==> config.mk <==
export PLATFORM = asap7
export DESIGN_NAME = status_irq_arbiter
export DESIGN_NICKNAME = d
export VERILOG_FILES = /design/src/rtl/status_irq_pkg.sv /design/src/rtl/prio_enc_param.sv /design/src/rtl/status_irq_arbiter.sv
export SDC_FILE = /design/constraint.sdc
export NUM_CORES = 1
export LEC_CHECK = 0
export ABC_CLOCK_PERIOD_IN_PS = 400
export BUFFER_PORTS_ARGS = -buffer_cell BUFx2_ASAP7_75t_R
export CORE_ASPECT_RATIO = 0.75
export CORE_UTILIZATION = 40
export CORNER = WC
export CTS_BUF_LIST = BUFx2_ASAP7_75t_R
export DETAILED_ROUTE_END_ITERATION = 8
export MAX_ROUTING_LAYER = M5
export PLACE_DENSITY = 0.67
export REMOVE_ABC_BUFFERS = 1
export SKIP_CTS_REPAIR_TIMING = 1
export SYNTH_ARGS = -nofsm -noshare
export SYNTH_HDL_FRONTEND = slang
export SYNTH_SLANG_ARGS = --single-unit
==> constraint.sdc <==
# times in ps, capacitances in fF
create_clock -name clk -period 400 [get_ports clk]
set_input_delay 80 -clock clk [delete_from_list [all_inputs] [get_ports clk]]
set_output_delay 80 -clock clk [all_outputs]
set_load 0.5 [all_outputs]
==> src/rtl/status_irq_pkg.sv <==
// rtl/status_irq_pkg.sv - shared types and width helper for the status interrupt arbiter
package status_irq_pkg;

  typedef enum logic {
    IDLE    = 1'b0,
    PRESENT = 1'b1
  } state_t;

  // Index width; a single-bit index is kept even for degenerate source counts
  function automatic int id_width(input int n);
    return (n > 1) ? $clog2(n) : 1;
  endfunction

endpackage

==> src/rtl/prio_enc_param.sv <==
// rtl/prio_enc_param.sv - combinational highest-index-wins priority encoder
module prio_enc_param #(
  parameter int NUM_SRC = 16,
  parameter int ID_W    = 4
) (
  input  logic [NUM_SRC-1:0] req,
  output logic [ID_W-1:0]    idx,
  output logic               found
);

  // Ascending scan: the last set bit visited is the highest index
  always_comb begin
    idx   = '0;
    found = 1'b0;
    for (int i = 0; i < NUM_SRC; i++) begin
      if (req[i]) begin
        idx   = ID_W'(i);
        found = 1'b1;
      end
    end
  end

endmodule

==> src/rtl/status_irq_arbiter.sv <==
// rtl/status_irq_arbiter.sv - sticky status flags with mask, priority arbitration and valid/ack handshake
module status_irq_arbiter
  import status_irq_pkg::*;
#(
  parameter int                 NUM_SRC  = 16,
  parameter int                 ID_W     = id_width(NUM_SRC),
  parameter logic [NUM_SRC-1:0] MASK_RST = '1
) (
  input  logic               clk,
  input  logic               rstN,
  input  logic [NUM_SRC-1:0] flags_in,
  input  logic               mask_we,
  input  logic [NUM_SRC-1:0] mask_wdata,
  input  logic               irq_ack,
  output logic [NUM_SRC-1:0] pending,
  output logic [NUM_SRC-1:0] mask,
  output logic               irq_valid,
  output logic [ID_W-1:0]    irq_id,
  output logic               any_pending
);

  state_t             state;
  state_t             state_next;
  logic [NUM_SRC-1:0] eligible;
  logic [NUM_SRC-1:0] clr_vec;
  logic [ID_W-1:0]    win_idx;
  logic               win_found;
  logic               ack_fire;

  assign eligible    = pending & mask;
  assign any_pending = |eligible;
  assign ack_fire    = (state == PRESENT) && irq_ack;

  prio_enc_param #(
    .NUM_SRC (NUM_SRC),
    .ID_W    (ID_W)
  ) u_prio_enc (
    .req   (eligible),
    .idx   (win_idx),
    .found (win_found)
  );

  always_comb begin
    clr_vec = '0;
    if (ack_fire) clr_vec = NUM_SRC'(1) << irq_id;
  end

  // New flags are OR-ed after the clear so a same-cycle re-set survives the ack
  always_ff @(posedge clk or negedge rstN) begin
    if (!rstN) begin
      pending <= '0;
      mask    <= MASK_RST;
    end else begin
      pending <= (pending & ~clr_vec) | flags_in;
      if (mask_we) mask <= mask_wdata;
    end
  end

  always_ff @(posedge clk or negedge rstN) begin
    if (!rstN) begin
      state  <= IDLE;
      irq_id <= '0;
    end else begin
      state <= state_next;
      if (state == IDLE && win_found) irq_id <= win_idx;
    end
  end

  always_comb begin
    state_next = state;
    case (state)
      IDLE:    if (win_found) state_next = PRESENT;
      PRESENT: if (irq_ack)   state_next = IDLE;
      default: state_next = IDLE;
    endcase
  end

  always_comb begin
    irq_valid = (state == PRESENT);
  end

endmodule

* Word level (Yosys, flattened, before mapping) *
Cells that the tools add are included.

word-level totals
  output and inout bits = 38
  word-level logic and storage cells = 48
  register bits after elaboration = 37
  input port bits = 36

cells by class
  mux-type cells = 35
  reduce and logical (&&, ||, !) cells = 3
  shift-type cells = 1
  bitwise operators = 5

operator list
  operator              number
  $and 16x16->16        2
  $mux 4                8
  $mux 1                19
  $mux 16               1
  $not 16->16           1
  $or 16x16->16         1
  $reduce_or 16->1      1
  $shl 1x4->16 const A  1
  $mux 3                4
  $mux 2                2
  $logic_and 1x1->1     2
  $pmux 1 s2            1
  $not 1->1             1

* Depth between registers and ports, before layout *
Gate-level depths: netlist of run 1.

  depth after elaboration = 19
  mapped depth = 5
  mapped depth without buffers = 5

* Modules after synthesis *
From an unflattened synthesis of run 1, not the netlist that was laid out.

unflattened totals
  cells, all modules = 214
  area total of the unflattened synthesis = 28.227 um2

by module, submodules not included
  module              area an instance (um2)  seq. area each (um2)  cells an instance  instances
  status_irq_arbiter  25.588                  14.026                184                1
  prio_enc_param      2.639                   0.000                 30                 1

* Worst setup path after synthesis of run 1 *
No wires, ideal clock.

  path type = flip-flop to flip-flop
  start point = reg mask[13]
  end point = reg irq_id[2]
  setup time = 34.2 ps
  stages on the path, launching flop included = 6
  slack = 54.3 ps
  path buffers = 0
  data arrival time = 311.5 ps
  required time = 365.8 ps
  period minus slack after synthesis = 345.7 ps
  cells stage by stage = DFFASRHQNx1 -> OA22x2 -> AND2x2 -> AO31x2 -> NAND2x1 -> OA21x2

on the way
  cells in the longest elaborated chain, start to end = 5
  elaborated cells between the ends (all ways) = 8
  those cells by class = 6 x mux; 1 x bitwise; 1 x reduce/logical

ends and longest elaborated chain
  element                   RTL line                  RTL
  start: declaration        status_irq_arbiter.sv:16  output logic [NUM_SRC-1:0] mask,
  start signal: assignment  status_irq_arbiter.sv:55  if (mask_we) mask <= mask_wdata;
  $and 16x16->16 (*)        status_irq_arbiter.sv:30  assign eligible = pending & mask;
  $mux 1 (3 in a row)       prio_enc_param.sv:16      if (req[i]) begin
  $logic_and 1x1->1         status_irq_arbiter.sv:65  if (state == IDLE && win_found) irq_id <= win_idx;
  end signal: assignment    status_irq_arbiter.sv:65
  end: declaration          status_irq_arbiter.sv:18  output logic [ID_W-1:0] irq_id,

Every way passes the cells marked *; elsewhere a longest branch is shown, timed or not.
A chain may end at the register's enable or synchronous reset.

* Worst setup path in the final report of run 1 *
  start point = reg mask[2]
  end point = out any_pending

on the way
  cells in the longest elaborated chain, start to end = 2

ends and longest elaborated chain
  element           RTL line                  RTL
  $and 16x16->16    status_irq_arbiter.sv:30
  $reduce_or 16->1  status_irq_arbiter.sv:31  assign any_pending = |eligible;
  end: declaration  status_irq_arbiter.sv:19  output logic any_pending

Every way passes these cells.

==> metrics.yaml, run 1 <==
run_status:
  status: "complete, but fails checks"
  violations: "negative setup slack"
global_routing:
  track_usage: 0.0982
  grt_remaining_overflow: 0
  grt_pass1_vias: 2139
  grt_max_degree: 20
  grt_pass1_wl_um: 1030
route:
  dr_total_vias: 2394
  wl_m4_um: 67
  avgViaCountPerCell: 5.94
  drc: 0
  dr.pass1.iters: 4
  antenna_left: 0
  drt-m2-wl_um: 298
  m3_length_um: 276
  drtIter0Drc: 93
  wl_per_cell_um: 1.66
  drt-total-wl_um: 670
synth:
  yosysMostFrequentCell: "DFFASRHQNx1"
  yosys_warnings: 1
  synth_ff_type: "DFFASRHQNx1"
  syn_inst: 194
  synth_cell_types: 26
  synthTopCellsByArea: "DFFASRHQNx1, AO21x1, NOR2x1"
  syn_area_um2: 27.6
  yosysTopAreaCell: "DFFASRHQNx1"
  ys_async_sr_fraction: 1.00
  syn_area_per_cell_um2: 0.142
  synth_common_cells: "DFFASRHQNx1, INVx1, AO21x1"
  synth-seq-area-share: 0.507
  synth_top_area_frac: 0.507
  synth-seq-cells: 37
clock_network:
  cts_tree: "built"
  htreeDepth: 2
  cts_buffers: 5
  cts_root_buffer: "BUFx2"
  cts_buffer_depth: 2
  clock_sinks: 37
  clk_latency_ps: 78
  clk_pin_slew_ps: 52
floorplan:
  die-area_um2: 107
  fp.dieH_um: 9.20
  start_util: 0.412
  pin_count: 74
  core.rowCount: 26
  die_w_um: 11.6
  core-area_um2: 67.1
critical_path:
  endpoint_kind: "output port"
  critPathMaxFanout: 4
  crit_type: "reg2out"
  startpoint_type: "flop"
  required_ps: 320
  worst_ep_arrival_time_ps: 347
  crit_path_start: "mask[2]"
  reg2reg_from: "mask[2]"
layout:
  drive_above_1_share: 0.413
  nNetsFinal: 386
  final_util: 0.593
  antennaDiodeCount: 0
  area_growth_pct: 43.8
  fillCellCount: 384
sta:
  setup_viol: 1
  slew_headroom: 0.679
  worstMarginPinSlew_ps: 103
  fmax_ghz: 2.34
  layout_setup_ws_ps: -26.8
  fin_crit_sh: 1.07
  slew_violations: 0
  final_hold_viol_count: 0
  fin_crit_ps: 427
  skew_ps: 9.18
  rsz0062_at_grt: "true"
pwr:
  leakagePower_nw: 393
  power_mw: 0.187
  p_per_area_nw_per_um2: 4710
  peakVddDrop_v: 0.00156
place:
  gp_congestion: 0.562
  portBuffers: 73
  place_ws_ps: 46.0
  dp_hpwl_um: 529
flow_run:
  maxCapViolCount: 0
min_path:
  hp-class: "in2async"
## worst paths after layout
| check | endpoint | slack [ps] | cells after the start |
|---|---|---|---|
| worst max register to register | irq_id[0] | 17 | 6 |
| min in group clk | pending[12] | 19 | 2 |
| worst max-delay path | any_pending | -27 | 4 |
| max in group asynchronous | mask[8] | 235 | 3 |
| worst min register to register | irq_id[3] | 110 | 2 |
| worst min-delay path | pending[2] | 17 | 2 |
## cell families (layout without fill, tap and decap cells)
| group | after synthesis | after routing | synth area share |
|---|---|---|---|
| other cells | 1 | 37 | 0.00158 |
| flops | 37 | 37 | 0.507 |
| compound gates | 57 | 57 | 0.224 |
| simple gates | 55 | 55 | 0.190 |
| buf+inv | 44 | 165 | 0.0775 |
## flip-flops by register name, indices dropped and copies added (netlist names)
| signal | count |
|---|---|
| pending | 16 |
| mask | 16 |
| irq_valid | 1 |
| irq_id | 4 |
## final cells by class
type / count / area [µm²] / share of cell area
multi-input cells: 112 / 11.5 / 0.290
well taps: 52 / 1.52 / 0.0381
flip-flops and latches: 37 / 14.0 / 0.353
inverters: 38 / 1.69 / 0.0425
repair buffers: 119 / 8.78 / 0.221
clock buffers: 8 / 0.583 / 0.0147
tie cells: 37 / 1.62 / 0.0407
## per-layer routing
metal | part of all wire | track usage | vias up
M3 | 0.41 | 0.124 | 160
M5 | 0.042 | 0.0252 | 0
M2 | 0.44 | 0.200 | 1275
M4 | 0.10 | 0.0258 | 33
M7 | 0 | - | -
M6 | 0 | - | 0
M1 | - | - | 926
## cells in the final DEF (no fill, tap or decap), types with 2 or more instances in the layout
cell and n:
AND3x1 2, AO21x1 34, AOI21x1 3, AOI22x1 3
BUFx2 124, BUFx3 2, DFFASRHQNx1 37, INVx1 36
INVx2 2, NAND2x1 6, NOR2x1 21, OA21x2 2
OA22x2 6, OAI21x1 2, OAI22x1 3, OR3x1 7
OR4x1 14, TIEHIx1 37
## where the power goes
| group | total [mW] | switching [mW] | internal (mW) |
|---|---|---|---|
| registers | 0.0850 | 0.00539 | 0.0795 |
| logic | 0.0602 | 0.0304 | 0.0295 |
| clock network | 0.0420 | 0.0263 | 0.0156 |
| total | 0.187 | 0.0621 | 0.125 |
## through the flow
stage | std cells | hold WS (ps) | cell area (µm²) | setup TNS (ps)
6_report | 403 | 17.1 | 39.8 | -26.8
5_1_grt | 403 | 12.6 | 39.8 | -41.1
4_1_cts | 372 | -7.12 | 37.4 | -54.5
3_5_place_dp | 364 | 89.1 | 36.8 | 0
3_3_place_gp | 364 | 88.4 | 36.8 | 0
2_1_floorplan | 224 | 37.2 | 28.8 | 0
## critical path: stages, from the launching register on
cell and delay [ps]:
DFFASRHQNx1 107, OA22x2 47, AND4x2 64, NAND3x2 22, BUFx3 30
Note: power is estimated with default switching activity, not from simulation.
==> run 2, diff against run 1 <==
- BUFFER_PORTS_ARGS: -buffer_cell BUFx2_ASAP7_75t_R -> not set
- DONT_BUFFER_PORTS: not set -> 1
- PLACE_DENSITY: 0.67 -> not set
==> run 2 against run 1 <==
  * The run now ends clean
  * Worst hold slack worse by 13 ps
  * First-iteration DRC count down 59%
  * Final area down 6.9%
  * Sequential share of layout area up 2.6 points
  * Via count down 3.8%
  * Critical path type unchanged
  * Highest routed layer unchanged
==> metrics.yaml, run 2 (synthesis results as in run 1) <==
layout:
  multi_input_area_um2: 11.5  # unchanged
  fillCellCount: 395  # was 384
  area_growth_pct: 33.9  # was 43.8%
  finalNonFillerCells: 366  # was 403
  regArea_um2: 14.0  # unchanged
  final_cell_mix: "BUFx2, DFFASRHQNx1, TIEHIx1"  # unchanged
  antennaDiodeCount: 0  # unchanged
  final_common_cell: "BUFx2"  # unchanged
  nNetsFinal: 350  # was 386
  drive_above_1_share: 0.344  # was 0.413
  reg_top3: "mask (16), pending (16), irq_id (4)"  # unchanged
route:
  drt-total-wl_um: 682  # was 670 µm
  dr.pass1.iters: 4  # unchanged
  wl_per_cell_um: 1.86  # was 1.66 µm
  drc: 0  # unchanged
  avgViaCountPerCell: 6.29  # was 5.94
  drt-m2-wl_um: 281  # was 298 µm
  drtIter0Drc: 38  # was 93
  m3_length_um: 284  # was 276 µm
  dr_total_vias: 2303  # was 2394
  wl_m4_um: 76  # was 67 µm
  antenna_left: 0  # unchanged
run_status:
  status: "finished, final reports clean"  # was complete, but fails checks
global_routing:
  grt_pass1_vias: 1850  # was 2139
  grt_remaining_overflow: 0  # unchanged
  grt_pass1_wl_um: 974  # was 1030 µm
  track_usage: 0.0950  # was 0.0982
  grt_max_degree: 38  # was 20
clock_network:
  cts_tree: "built"  # unchanged
  cts_buffers: 5  # unchanged
  cts_root_buffer: "BUFx2"  # unchanged
  clock_sinks: 37  # unchanged
  clk_pin_slew_ps: 50  # was 52 ps
  clk_latency_ps: 77  # was 78 ps
  htreeDepth: 2  # unchanged
  cts_buffer_depth: 2  # unchanged
pwr:
  power_switching_mw: 0.0602  # was 0.0621 mW
  peakVddDrop_v: 0.00148  # was 0.00156 V
  p_int_mw: 0.117  # was 0.125 mW
  pwr-share-seq: 0.485  # was 0.454
  p_comb_frac: 0.296  # was 0.322
  leakagePower_nw: 344  # was 393 nW
  p_per_area_nw_per_um2: 4800  # was 4710 nW/µm²
  clockPowerShare: 0.219  # was 0.224
  p_sw_frac: 0.339  # was 0.332
floorplan:
  start_util: 0.412  # unchanged
  pin_count: 74  # unchanged
  fp.dieH_um: 9.20  # unchanged
  die_w_um: 11.6  # unchanged
  core.rowCount: 26  # unchanged
  core-area_um2: 67.1  # unchanged
  die-area_um2: 107  # unchanged
sta:
  whs_ps: 4.53  # was 17.1 ps
  fin_crit_sh: 0.994  # was 1.07
  skew_ps: 7.56  # was 9.18 ps
  fmax_ghz: 2.51  # was 2.34 GHz
  setup_viol: 0  # was 1
  worstMarginPinSlew_ps: 143  # was 103 ps
  rsz0062_at_grt: "true"  # unchanged
  final_hold_viol_count: 0  # unchanged
  fin_crit_ps: 398  # was 427 ps
  slew_violations: 0  # unchanged
  slew_headroom: 0.553  # was 0.679
place:
  gp_congestion: 0.616  # was 0.562
  dp_hpwl_um: 500  # was 529 µm
  dp.cells: 283  # was 364
  portBuffers: 0  # was 73
critical_path:
  worst_ep_arrival_time_ps: 318  # was 347 ps
  endpoint_kind: "output port"  # unchanged
  startpoint_type: "flop"  # unchanged
  cp_top_family: "flip-flops"  # unchanged
  crit_buf_inv: 0  # was 1
  critPathMaxFanout: 4  # unchanged
  max_stage_delay_ps: 118  # was 107 ps
  cp_slowest_cell: "DFFASRHQNx1"  # unchanged
  crit_chain: "OA22x2 > AND2x4 > NAND3x2"  # was OA22x2 > AND4x2 > NAND3x2 > BUFx3
  crit_type: "reg2out"  # unchanged
  required_ps: 320  # about the same
min_path:
  hp-class: "in2reg"  # was in2async
flow_run:
  maxCapViolCount: 0  # unchanged
-- run 2: cell count changes in the layout (fill, tap and decap cells not counted), sizes merged --
cell,before,now
INV,38,39
BUF,127,89
-- run 2: per-layer routing --
layer | global-route usage | up-vias | share of wire
M7 | - | - | 0
M6 | - | 0 | 0
M5 | 0.0279 | 0 | 0.059
M4 | 0.0307 | 43 | 0.11
M3 | 0.116 | 164 | 0.42
M2 | 0.190 | 1243 | 0.41
M1 | - | 853 | -
-- run 2: per-stage QoR --
| step | util | setup WS (ps) | setup TNS, ps | power, mW | instance area (µm²) |
|---|---|---|---|---|---|
| floorplan | - | 50.8 | 0 | 0.118 | 28.8 |
| global placement | 0.459 | 44.6 | 0 | 0.126 | 30.8 |
| detailed placement | 0.459 | 41.4 | 0 | 0.126 | 30.8 |
| CTS | 0.466 | -28.8 | -28.8 | 0.164 | 31.3 |
| global route | 0.552 | -5.47 | -5.47 | 0.184 | 37.0 |
| finish | 0.552 | 2.32 | 0 | 0.178 | 37.0 |
-- run 2: layout make-up --
type	instances	area share
Multi-Input combinational cell	112	0.312
Tap cell	52	0.0410
Clock buffer	6	0.0118
Timing Repair Buffer	83	0.165
Tie cell	37	0.0437
Clock inverter	1	0.00158
Sequential cell	37	0.379
Inverter	38	0.0457
-- run 2: worst reg2reg max path, stage delays in order (launching register included) --
cell         delay (ps)
DFFASRHQNx1         123
OAI22x1              47
NOR2x2               39
BUFx2                42
AO31x2               44
NAND2x1              23
OA21x2               33
-- run 2: path summary, 6_finish.rpt --
path | start | to | slack, ps | cells after the start
worst min-delay path | mask_we | mask[6] | 5 | 1
max in group asynchronous | rstN | mask[8] | 301 | 2
worst max-delay path | pending[13] | any_pending | 2 | 3
worst max register to register | mask[11] | irq_id[2] | 22 | 6
worst min register to register | irq_id[3] | irq_id[3] | 111 | 2
min in group asynchronous | rstN | pending[2] | 23 | 2
-- run 2: power by group through the flow --
stage	combinational [mW]	clock, mW	sequential [mW]
after detailed placement	0.0364	0	0.0895
after global placement	0.0364	0	0.0893
final	0.0526	0.0389	0.0862
after floorplan	0.0276	0	0.0905
after CTS	0.0365	0.0398	0.0872
after global routing	0.0557	0.0417	0.0867
